===== src/rtl/machine_timer.sv =====
// Memory-mapped RISC-V machine timer: a 64-bit mtime counter advanced by a
// clock prescaler, a 64-bit mtimecmp compare register, byte-lane writes,
// registered reads with a tear-free high-word shadow, and the mip.MTIP flag.
module machine_timer #(
  parameter logic [31:0] BASE_ADDRESS = 32'h80000000,
  parameter int          PRESCALE     = 24
) (
  input  logic        clk24,
  input  logic        reset,
  input  logic [31:0] memory_address,
  input  logic [31:0] memory_write_value,
  input  logic [3:0]  memory_write_sections,
  output logic [31:0] read_value,
  output logic        read_hit,
  output logic        mip_mtip
);

  localparam logic [15:0] PRE_MAX  = 16'(PRESCALE - 1);
  localparam logic [29:0] BASE_W   = BASE_ADDRESS[31:2];
  localparam logic [29:0] W_MTIME  = BASE_W + 30'd0;
  localparam logic [29:0] W_MTIMEH = BASE_W + 30'd1;
  localparam logic [29:0] W_CMP    = BASE_W + 30'd2;
  localparam logic [29:0] W_CMPH   = BASE_W + 30'd3;

  // Enabled byte lanes take the new data, the others keep the old value.
  function automatic logic [31:0] lane_merge(input logic [31:0] old_v,
                                             input logic [31:0] new_v,
                                             input logic [3:0]  sec);
    logic [31:0] res;
    res = old_v;
    for (int i = 0; i < 4; i++) begin
      if (sec[i]) begin
        res[8*i +: 8] = new_v[8*i +: 8];
      end else begin
        res[8*i +: 8] = old_v[8*i +: 8];
      end
    end
    return res;
  endfunction

  logic [63:0] r_mtime;
  logic [63:0] r_mtimecmp;
  logic [15:0] r_prescale;
  logic [31:0] r_shadow;
  logic [31:0] r_read_value;
  logic        r_read_hit;

  logic [29:0] w_word;
  logic        w_write;
  logic        w_sel_lo;
  logic        w_sel_hi;
  logic        w_sel_cmp;
  logic        w_sel_cmph;
  logic        w_tick;
  logic        w_unused_addr_lsb;

  assign w_word            = memory_address[31:2];
  assign w_unused_addr_lsb = ^memory_address[1:0];
  assign w_write           = (memory_write_sections != 4'b0000);
  assign w_sel_lo          = (w_word == W_MTIME);
  assign w_sel_hi          = (w_word == W_MTIMEH);
  assign w_sel_cmp         = (w_word == W_CMP);
  assign w_sel_cmph        = (w_word == W_CMPH);
  assign w_tick            = (r_prescale == PRE_MAX);

  // mtime and prescaler: a write to either mtime half beats the tick and restarts the prescaler.
  always_ff @(posedge clk24 or posedge reset) begin
    if (reset) begin
      r_mtime    <= 64'd0;
      r_prescale <= 16'd0;
    end else if (w_write && (w_sel_lo || w_sel_hi)) begin
      r_prescale <= 16'd0;
      if (w_sel_lo) begin
        r_mtime[31:0] <= lane_merge(r_mtime[31:0], memory_write_value, memory_write_sections);
      end else begin
        r_mtime[63:32] <= lane_merge(r_mtime[63:32], memory_write_value, memory_write_sections);
      end
    end else if (w_tick) begin
      r_prescale <= 16'd0;
      r_mtime    <= r_mtime + 64'd1;
    end else begin
      r_prescale <= r_prescale + 16'd1;
    end
  end

  // mtimecmp: byte-lane writes to either half, otherwise hold.
  always_ff @(posedge clk24 or posedge reset) begin
    if (reset) begin
      r_mtimecmp <= 64'hFFFFFFFFFFFFFFFF;
    end else if (w_write && w_sel_cmp) begin
      r_mtimecmp[31:0] <= lane_merge(r_mtimecmp[31:0], memory_write_value, memory_write_sections);
    end else if (w_write && w_sel_cmph) begin
      r_mtimecmp[63:32] <= lane_merge(r_mtimecmp[63:32], memory_write_value, memory_write_sections);
    end else begin
      r_mtimecmp <= r_mtimecmp;
    end
  end

  // Registered read port; reading MTIME snapshots the high word so a following MTIMEH read cannot tear.
  always_ff @(posedge clk24 or posedge reset) begin
    if (reset) begin
      r_read_value <= 32'd0;
      r_read_hit   <= 1'b0;
      r_shadow     <= 32'd0;
    end else begin
      r_read_hit <= w_sel_lo | w_sel_hi | w_sel_cmp | w_sel_cmph;
      if (w_sel_lo) begin
        r_shadow <= r_mtime[63:32];
      end else begin
        r_shadow <= r_shadow;
      end
      case (1'b1)
        w_sel_lo:   r_read_value <= r_mtime[31:0];
        w_sel_hi:   r_read_value <= r_shadow;
        w_sel_cmp:  r_read_value <= r_mtimecmp[31:0];
        w_sel_cmph: r_read_value <= r_mtimecmp[63:32];
        default:    r_read_value <= 32'd0;
      endcase
    end
  end

  assign read_value = r_read_value;
  assign read_hit   = r_read_hit;
  assign mip_mtip   = (r_mtime >= r_mtimecmp);

endmodule


===== config.mk =====
export PLATFORM = ihp-sg13g2
export DESIGN_NAME = machine_timer
export DESIGN_NICKNAME = d
export VERILOG_FILES = /design/src/rtl/machine_timer.sv
export SDC_FILE = /design/constraint.sdc
export NUM_CORES = 1
export LEC_CHECK = 0
export ABC_CLOCK_PERIOD_IN_PS = 5300
export BUFFER_PORTS_ARGS = -buffer_cell sg13g2_buf_1
export CORE_MARGIN = 17
export CORE_UTILIZATION = 60
export DETAILED_ROUTE_END_ITERATION = 16
export PLACE_DENSITY = 0.82
export SLEW_MARGIN = 0
export SYNTH_ARGS = -nofsm -noshare
export SYNTH_HDL_FRONTEND = slang
export SYNTH_SLANG_ARGS = --single-unit

===== constraint.sdc =====
create_clock -name clk24 -period 5.3 [get_ports clk24]
set_input_delay 1.06 -clock clk24 [delete_from_list [all_inputs] [get_ports clk24]]
set_output_delay 1.06 -clock clk24 [all_outputs]
set_load 0.005 [all_outputs]

==> results.cfg, run 1 <==
[global_routing]
top_usage_layer = Metal2
grtUsageTotal = 0.118
grt_use_metal2 = 0.297
grt_pass1_vias = 10300
antenna_found_initial = 0
grt_max_degree = 9
gr-total-overflow = 0
grt_pass1_wl_mm = 71.0
grt_use_metal4 = 0.00572
metal3_usage = 0.181

[routing]
routed_via_density = 7.16
wl_metal3_mm = 19.9
wl_metal4_mm = 3.31
drt_first_pass_iters = 5
wl_per_cell_um = 30.2
drtIter0Drc = 783
ant_nets = 0
drc = 0
num_vias = 10900
wirelength_mm = 45.9
wl_metal2_mm = 22.6

[placement]
place.gp.congestion = 0.590
post-place-ws_ns = 1.75
portBuffers = 101
hpwl_mm = 35.5

[logic_synthesis]
synthDistinctLibCells = 35
synth_top_area_frac = 0.471
yosys_warnings = 1
synthTopCellsByCount = dfrbpq_1, nand2_1, o21ai_1
netlist_area_sq_um = 21700
synth_area_per_cell_sq_um = 15.7
ys_ff_latch = 209
synthFlopType = dfrbpq_1
syn_nets = 1455
synth_cells = 1385
synth_area_leader_cell = dfrbpq_1
yosysMostFrequentCell = dfrbpq_1
yosys-top-cells-area = dfrbpq_1, o21ai_1, nand2_1
synth_seq_area_share = 0.471

[clocking]
postCtsSetupRepairBufs = 0
htree_levels = 2
clk-insertion-delay-late_ns = 0.31
clk_pin_slew_ns = 0.02
ctsResizeCount = 0
cts_hold_buf = 0
cts_tree = built
cts_sinks = 209
cts_buffer_depth = 3
cts-buffers-inserted = 32
root_buffer = buf_8

[pwr]
power_frac_clock = 0.380
p_int_mw = 2.97
power_mw = 3.47
power_frac_comb = 0.019
pwr-share-seq = 0.601
p_sw_mw = 0.503
p_leak_nw = 870
p_sw_frac = 0.145
power_density_nw_per_um2 = 148
ir_worst_vdd_uv = 2580

[die]
std_cell_rows = 49
core-area_sq_um = 35100
taps = 0
initial_core_util = 0.618
die_x_um = 224
die_area_sq_um = 50300
ios = 104
dieHeight_um = 224

[worst_setup_path]
startpoint_type = primary input
critical_path_class = primary input to flip-flop
end_kind = flip-flop
cp_cell_sequence = buf_1 > nor4_1 > nand4_1 > or2_1 > nor3_1 > buf_2 > nand2_2 > buf_1 > buf_1 > o21ai_1
slowest_stage = nor3_1
cp_common_cell = buf_1
crit_path_max_fanout = 8
required_ns = 5.46
crit_path_max_incr_delay_ns = 0.82
cp.arrival_ns = 3.48

[timing]
setup_slack_ns = 1.98
finalSetupTns_ns = 0
worstMarginPinSlew_ns = 1.08
grt_setup_unrepaired = false
drv_fanout = 0
fin_skew_ns = 0.0101
setup_viol = 0
fin_crit_sh = 0.627
clock.fmax_mhz = 301
relSlewSlack = 0.571
slew_violations = 0
hold_viol_final = 0
post-route-min-period_ns = 3.32

[layout]
layout.nets = 1585
fill_cells = 1657
areaGrowthSynthToFinish_pct = 7.94
diodes = 0
post_route_cells_drive_above_1_share = 0.0356

[min_path]
min_path_type = flip-flop to flip-flop

[outcome]
status = complete, no violations

[job]
max_cap_viol_count = 0
final timing paths:
| check | slack (ns) | to | start | cells after the start |
|---|---|---|---|---|
| setup / recovery | 1.98 | r_mtimecmp[2] | memory_address[26] | 10 |
| max in group asynchronous | 3.05 | r_mtimecmp[44] | reset | 7 |
| hold / removal | 0.30 | r_mtimecmp[0] | r_mtimecmp[0] | 2 |
| min in group asynchronous | 1.24 | read_value[29] | reset | 3 |
| setup reg to reg | 2.98 | r_mtime[52] | r_mtime[11] | 8 |
| hold reg to reg | 0.30 | r_mtimecmp[0] | r_mtimecmp[0] | 2 |
layout make-up:
type / count / area, sq um / area share
clock buffer: 34 / 1430 / 0.0611
clock inverter: 1 / 5.44 / 0.000232
inverter: 93 / 506 / 0.0216
multi-input combinational: 955 / 9630 / 0.411
sequential: 209 / 10200 / 0.437
timing repair buffer: 224 / 1630 / 0.0694
power by group through the flow:
stage | sequential, mW | clock [mW] | combinational [mW]
after floorplan | 2.12 | 0 | 0.0307
after global placement | 2.10 | 0 | 0.0625
after detailed placement | 2.10 | 0 | 0.0639
after CTS | 2.09 | 1.32 | 0.0642
after global routing | 2.09 | 1.37 | 0.0695
final | 2.09 | 1.32 | 0.0643
cells by family after synthesis:
kind of cell	count (synthesis)	synth area share
AO/OA/AOI/OAI	378	0.172
XOR/XNOR	46	0.0307
buffers and inverters	221	0.0851
flip-flops	209	0.471
multiplexers	33	0.0377
AND/OR/NAND/NOR	498	0.203
sequential cells by signal (all words and copies together), names as in the netlist:
signal	count
r_mtime	64
read_value	32
r_prescale	16
r_mtimecmp	64
read_hit	1
r_shadow	32
routing by layer:
layer | vias to the layer above | share of wire
Metal3 | 523 | 0.43
Metal4 | 2 | 0.072
Metal5 | - | 0.00037
Metal1 | 5245 | -
Metal2 | 5084 | 0.49
critical path, delay by kind of cell:
kind / cells / cell delay [ns]
and+or+nand+nor: 5 / 1.61
buffers and inverters: 4 / 0.69
AOI/OAI and AO/OA: 1 / 0.12
metrics by stage:
| step | util | std cells | cell area, sq um | hold WS, ns |
|---|---|---|---|---|
| global route | 0.668 | 1516 | 23400 | 0.319 |
| detailed placement | 0.627 | 1481 | 22000 | 0.294 |
| floorplan | - | 1385 | 21700 | 0.263 |
| global placement | 0.627 | 1481 | 22000 | 0.273 |
| CTS | 0.668 | 1516 | 23400 | 0.301 |
| finish | 0.668 | 1516 | 23400 | 0.299 |
layout by cell type, fill, tap and decap left out, types with 5 or more instances in the layout:
cell type,synthesis,layout
nand2_2,5,5
nand4_1,33,33
nand2b_1,27,27
inv_1,93,94
nor2b_1,6,6
xnor2_1,21,21
mux4_1,11,11
a21o_1,29,29
nor2_1,89,89
nor3_1,28,28
dfrbpq_1,209,209
nor3_2,5,5
or3_1,5,5
nand2_1,164,164
nand3_1,37,37
a221oi_1,6,6
or2_1,27,27
a21oi_1,96,96
buf_8,16,5
mux2_1,22,22
o21ai_1,158,158
and2_1,13,13
and4_1,13,13
nor4_1,25,25
buf_1,56,223
nand3b_1,5,5
a22oi_1,85,85
buf_16,0,29
xor2_1,25,25
and3_1,7,7
No activity file was read; power rests on OpenSTA's default activity.
==> run 2, diff against run 1 <==
--- a/config.mk
+++ b/config.mk
@@ -5,12 +5,13 @@
 export SDC_FILE = /design/constraint.sdc
 export NUM_CORES = 1
 export LEC_CHECK = 0
-export ABC_CLOCK_PERIOD_IN_PS = 5300
+export ABC_AREA = 1
+export ABC_CLOCK_PERIOD_IN_PS = 2830
 export BUFFER_PORTS_ARGS = -buffer_cell sg13g2_buf_1
 export CORE_MARGIN = 17
-export CORE_UTILIZATION = 60
+export CORE_UTILIZATION = 54
 export DETAILED_ROUTE_END_ITERATION = 16
-export PLACE_DENSITY = 0.82
+export PLACE_DENSITY = 0.78
 export SLEW_MARGIN = 0
 export SYNTH_ARGS = -nofsm -noshare
 export SYNTH_HDL_FRONTEND = slang
==> constraint.sdc (replaced) <==
create_clock -name clk24 -period 2.83 [get_ports clk24]
set_input_delay 0.566 -clock clk24 [delete_from_list [all_inputs] [get_ports clk24]]
set_output_delay 0.566 -clock clk24 [all_outputs]
set_load 0.005 [all_outputs]
==> results.cfg, run 2 <==
[timing]
fin_skew_ns = 0.0125
setup_viol = 0
drv_fanout = 0
relSlewSlack = 0.799
grt_setup_unrepaired = true
clock.fmax_mhz = 356
slew_violations = 0
post-route-min-period_ns = 2.81
finalSetupTns_ns = 0
hold_viol_final = 0
fin_crit_sh = 0.993
worstMarginPinSlew_ns = 0.505

[clocking]
clk_pin_slew_ns = 0.03
cts-buffers-inserted = 32
cts_sinks = 209
cts_tree = built
htree_levels = 2
clk-insertion-delay-late_ns = 0.31
root_buffer = buf_8
cts_buffer_depth = 3

[global_routing]
grt_pass1_wl_mm = 70.4
antenna_found_initial = 0
grt_use_metal2 = 0.279
grt_use_metal4 = 0.00116
gr-total-overflow = 0
top_usage_layer = Metal2
grt_pass1_vias = 10700
grtUsageTotal = 0.111
grt_max_degree = 9
metal3_usage = 0.174

[job]
max_cap_viol_count = 0

[logic_synthesis]
synth_area_leader_cell = dfrbpq_1
ys_ff_latch = 209
yosysMostFrequentCell = nand2_1
synthFlopType = dfrbpq_1
syn_nets = 1533
synthDistinctLibCells = 29
synthTopCellsByCount = nand2_1, inv_1, dfrbpq_1
yosys-top-cells-area = dfrbpq_1, nand2_1, o21ai_1
synth_top_area_frac = 0.496
netlist_area_sq_um = 20600
yosys_warnings = 1
synth_cells = 1463
synth_area_per_cell_sq_um = 14.1
synth_seq_area_share = 0.496

[worst_setup_path]
crit_path_max_fanout = 4
cp_common_cell = nor3_2
crit_path_max_incr_delay_ns = 0.21
cp_cell_sequence = nand2_2 > nor3_2 > nand4_1 > nor3_2 > nand4_1 > nor3_2 > nand4_1 > buf_4 > nor3_2 > nand4_1 > nor3_2 > nand3_1 > nor3_2 > nand3_1 > nor3_2 > inv_2 > o21ai_1 > nand2_1 > a22oi_1
end_kind = flip-flop
required_ns = 3.00
crit_buf_inv = 2
crit_family = simple AND/OR/NAND/NOR gates
slowest_stage = nand4_1
critical_path_class = flip-flop to flip-flop
startpoint_type = flip-flop
cp.arrival_ns = 2.98

[die]
die_x_um = 229
ios = 104
dieHeight_um = 229
initial_core_util = 0.549
die_area_sq_um = 52700
core-area_sq_um = 37600
taps = 0
std_cell_rows = 51

[pwr]
ir_worst_vdd_uv = 12700
power_density_nw_per_um2 = 275
p_leak_nw = 1010
power_mw = 6.48

[layout]
mostFrequentLayoutCell = nand2_1
final_cell_mix = nand2_1, buf_1, dfrbpq_1
areaGrowthSynthToFinish_pct = 14.1
largestRegisters = r_mtime x64, r_mtimecmp x64
post-route-util = 0.626
diodes = 0
layout.nets = 1748
post_route_cells_drive_above_1_share = 0.0608

[routing]
drtIter0Drc = 777
ant_nets = 0
drc = 0
drt_first_pass_iters = 5
routed_via_density = 6.68
wirelength_mm = 44.9
num_vias = 11200
wl_per_cell_um = 26.8

[outcome]
status = complete, no violations

[placement]
hpwl_mm = 35.3
portBuffers = 101
place.gp.congestion = 0.580

[min_path]
min_path_type = flip-flop to flip-flop
==> run 2: report_power, final <==
part           internal [mW]  switching [mW]  total (mW)
sequential              3.92       0.0000263        3.92
combinational         0.0244          0.0746      0.0992
clock                   1.61           0.856        2.47
total                   5.55           0.930        6.48
==> run 2: path summary, 6_finish.rpt <==
kind,from,endpoint,slack (ns),cells past startpoint
max in group asynchronous,reset,r_mtimecmp[15],1.43,6
hold reg to reg,r_prescale[0],r_prescale[0],0.28,1
setup reg to reg,r_mtime[1],r_mtime[61],0.02,19
min in group asynchronous,reset,r_mtimecmp[0],0.69,3
hold / removal,r_prescale[0],r_prescale[0],0.28,1
setup / recovery,r_mtime[1],r_mtime[61],0.02,19
==> run 2: area by class of cell <==
| class | count | area [sq um] |
|---|---|---|
| clock buffers | 34 | 1430 |
| inverters | 213 | 1180 |
| fillers | 1949 | 14000 |
| multi-input cells | 971 | 8780 |
| flip-flops and latches | 209 | 10200 |
| repair buffers | 251 | 1890 |
| clock inverters | 1 | 5.44 |
==> run 2: logic make-up after synthesis <==
kind of cell | synth area share
flops | 0.496
buf+inv | 0.0841
xor+xnor | 0.00352
compound gates | 0.201
simple gates | 0.215
==> run 2: stage by stage <==
step,instance area (sq um),hold WS [ns],cells,setup slack [ns]
floorplan,20600,0.246,1463,0.0620
global placement,21800,0.258,1627,0.0791
detailed placement,21800,0.262,1627,0.00736
CTS,23200,0.276,1662,0.00382
global route,23500,0.301,1679,-0.197
finish,23500,0.276,1679,0.0190
==> run 2: what timing repair did <==
item | in CTS | in global routing
hold buffers | 0 | 0
resized for setup | 3 | 40
setup buffers | 0 | 17
pin swaps | 3 | 16
endpoints found under the setup margin | 1 | 25
==> run 2: per-layer routing <==
layer	part of all wire	up-vias	wire length (um)
Metal5	0.00065	-	29
Metal4	0.057	4	2580
Metal3	0.44	421	19700
Metal2	0.50	5216	22600
Metal1	-	5572	-
==> run 3, diff against run 2 <==
--- a/config.mk
+++ b/config.mk
@@ -7,11 +7,12 @@
 export LEC_CHECK = 0
 export ABC_AREA = 1
 export ABC_CLOCK_PERIOD_IN_PS = 2830
-export BUFFER_PORTS_ARGS = -buffer_cell sg13g2_buf_1
+export CORE_ASPECT_RATIO = 0.6
 export CORE_MARGIN = 17
-export CORE_UTILIZATION = 54
+export CORE_UTILIZATION = 57
 export DETAILED_ROUTE_END_ITERATION = 16
-export PLACE_DENSITY = 0.78
+export DONT_BUFFER_PORTS = 1
+export PLACE_DENSITY = 0.79
 export SLEW_MARGIN = 0
 export SYNTH_ARGS = -nofsm -noshare
 export SYNTH_HDL_FRONTEND = slang
==> results.cfg, run 3 (same netlist as run 2, synthesis figures left out) <==
[outcome]
status = complete, but fails checks
violations = negative setup slack

[clocking]
cts_hold_buf = 0
root_buffer = buf_8
htree_levels = 2
cts_sinks = 209
clk_pin_slew_ns = 0.03
cts_tree = built
clk-insertion-delay-late_ns = 0.31
cts_buffer_depth = 3
cts-buffers-inserted = 32

[routing]
wl_metal4_mm = 2.31
ant_nets = 0
routed_via_density = 6.88
wirelength_mm = 47.2
wl_metal2_mm = 20.5
drc = 0
num_vias = 11000
drt_first_pass_iters = 4
drtIter0Drc = 759
wl_per_cell_um = 29.4
top_layer_used = Metal5
wl_metal3_mm = 24.3

[timing]
finalSetupTns_ns = -0.453
drv_fanout = 0
fin_crit_sh = 1.03
setup_viol = 8
hold_viol_final = 0
setup_slack_ns = -0.0958
grt_setup_unrepaired = true
relSlewSlack = 0.794
fin_skew_ns = 0.0119
slew_violations = 0
clock.fmax_mhz = 342
post-route-min-period_ns = 2.93
worstMarginPinSlew_ns = 0.518

[min_path]
min_path_type = flip-flop to flip-flop
holdPathEnd = r_prescale[0]
hold_path_depth = 1
hold_start = r_prescale[0]

[die]
std_cell_rows = 38
ios = 104
initial_core_util = 0.586
dieHeight_um = 181
die_x_um = 280
die_area_sq_um = 50700
taps = 0
core-area_sq_um = 35200

[placement]
hpwl_mm = 36.7
place.gp.congestion = 0.622
post-place-ws_ns = -0.0540
portBuffers = 0

[worst_setup_path]
end_kind = flip-flop
r2r_slack_ns = -0.1
startpoint_type = flip-flop
critical_path_class = flip-flop to flip-flop
crit_path_max_incr_delay_ns = 0.23
r2r-start = r_mtime[1]
slowest_stage = nand4_1
reg2regPathDepth = 21
cp_common_cell = nor3_2
cp_cell_sequence = nand2_2 > nor3_2 > nand4_1 > buf_2 > nor3_2 > nand4_1 > nor3_2 > nand4_1 > buf_1 > nor3_2 > nand4_1 > nor3_2 > nand3_1 > nor3_2 > nand3_1 > buf_2 > inv_2 > nand3_1 > nand2_1 > nand3_1 > a22oi_1
cp.arrival_ns = 3.10
crit_path_max_fanout = 4
required_ns = 3.00
reg2reg_to = r_mtime[57]

[global_routing]
gr-total-overflow = 0
grt_pass1_wl_mm = 71.8
grtUsageTotal = 0.117
grt_max_degree = 9
grt_pass1_vias = 10700
antenna_found_initial = 0

[pwr]
power_density_nw_per_um2 = 281
ir_worst_vdd_uv = 14800
p_leak_nw = 897

[layout]
largestRegisters = r_mtime x64, r_mtimecmp x64
fill_cells = 1757
final_cell_mix = nand2_1, dfrbpq_1, inv_1
mostFrequentLayoutCell = nand2_1
post_route_cells_drive_above_1_share = 0.0599
areaGrowthSynthToFinish_pct = 11.3
layout.nets = 1672
diodes = 0

[job]
max_cap_viol_count = 0
[run 3: cell types whose count changed in the layout (fill, tap and decap cells not counted), sizes merged]
cell,previous run,this run
buf,285,209
[run 3: cell type report]
| type | instances | area, sq um | share of cell area |
|---|---|---|---|
| multi-input cells | 971 | 8790 | 0.383 |
| flip-flops and latches | 209 | 10200 | 0.446 |
| inverters | 213 | 1190 | 0.0518 |
| clock inverters | 1 | 5.44 | 0.000237 |
| clock buffers | 34 | 1430 | 0.0624 |
| repair buffers | 175 | 1300 | 0.0567 |
[run 3: worst max path at each step]
stage                     startpoint           to
after floorplan           r_mtime[0]  r_mtime[63]
after global placement    r_mtime[1]  r_mtime[41]
after detailed placement  r_mtime[3]  r_mtime[41]
after CTS                 r_mtime[1]  r_mtime[41]
after global routing      r_mtime[1]  r_mtime[57]
final                     r_mtime[1]  r_mtime[57]
[run 3: layer usage]
layer	vias to the layer above	GRT usage
Metal5	-	0
Metal4	12	0.00252
Metal3	454	0.222
Metal2	5162	0.246
Metal1	5406	-
[run 3: what timing repair did]
item,in CTS,in global routing
gates resized for setup,2,43
endpoints found under the hold margin,0,0
endpoints found under the setup margin,5,18
pin swaps,0,26
setup buffers,1,33
[run 3: through the flow]
| step | hold slack, ns | util | total power [mW] | std cells | area [sq um] |
|---|---|---|---|---|---|
| after global placement | 0.259 | 0.599 | 4.00 | 1535 | 21100 |
| after detailed placement | 0.269 | 0.599 | 4.00 | 1535 | 21100 |
| after global routing | 0.296 | 0.652 | 6.57 | 1603 | 23000 |
| final | 0.287 | 0.652 | 6.46 | 1603 | 23000 |
| after floorplan | 0.246 | - | 4.00 | 1463 | 20600 |
| after CTS | 0.277 | 0.640 | 6.46 | 1571 | 22600 |
[run 3: critical path: cells and delay by family (launching register included)]
kind            cells  cell delay [ns]
flops               1             0.19
simple gates       16             2.11
buf+inv             4             0.40
compound gates      1             0.10
[run 3: report_power, final]
group,switching (mW),total [mW],internal [mW]
sequential,0.0000266,3.92,3.92
combinational,0.0444,0.0544,0.00990
clock,0.880,2.49,1.61
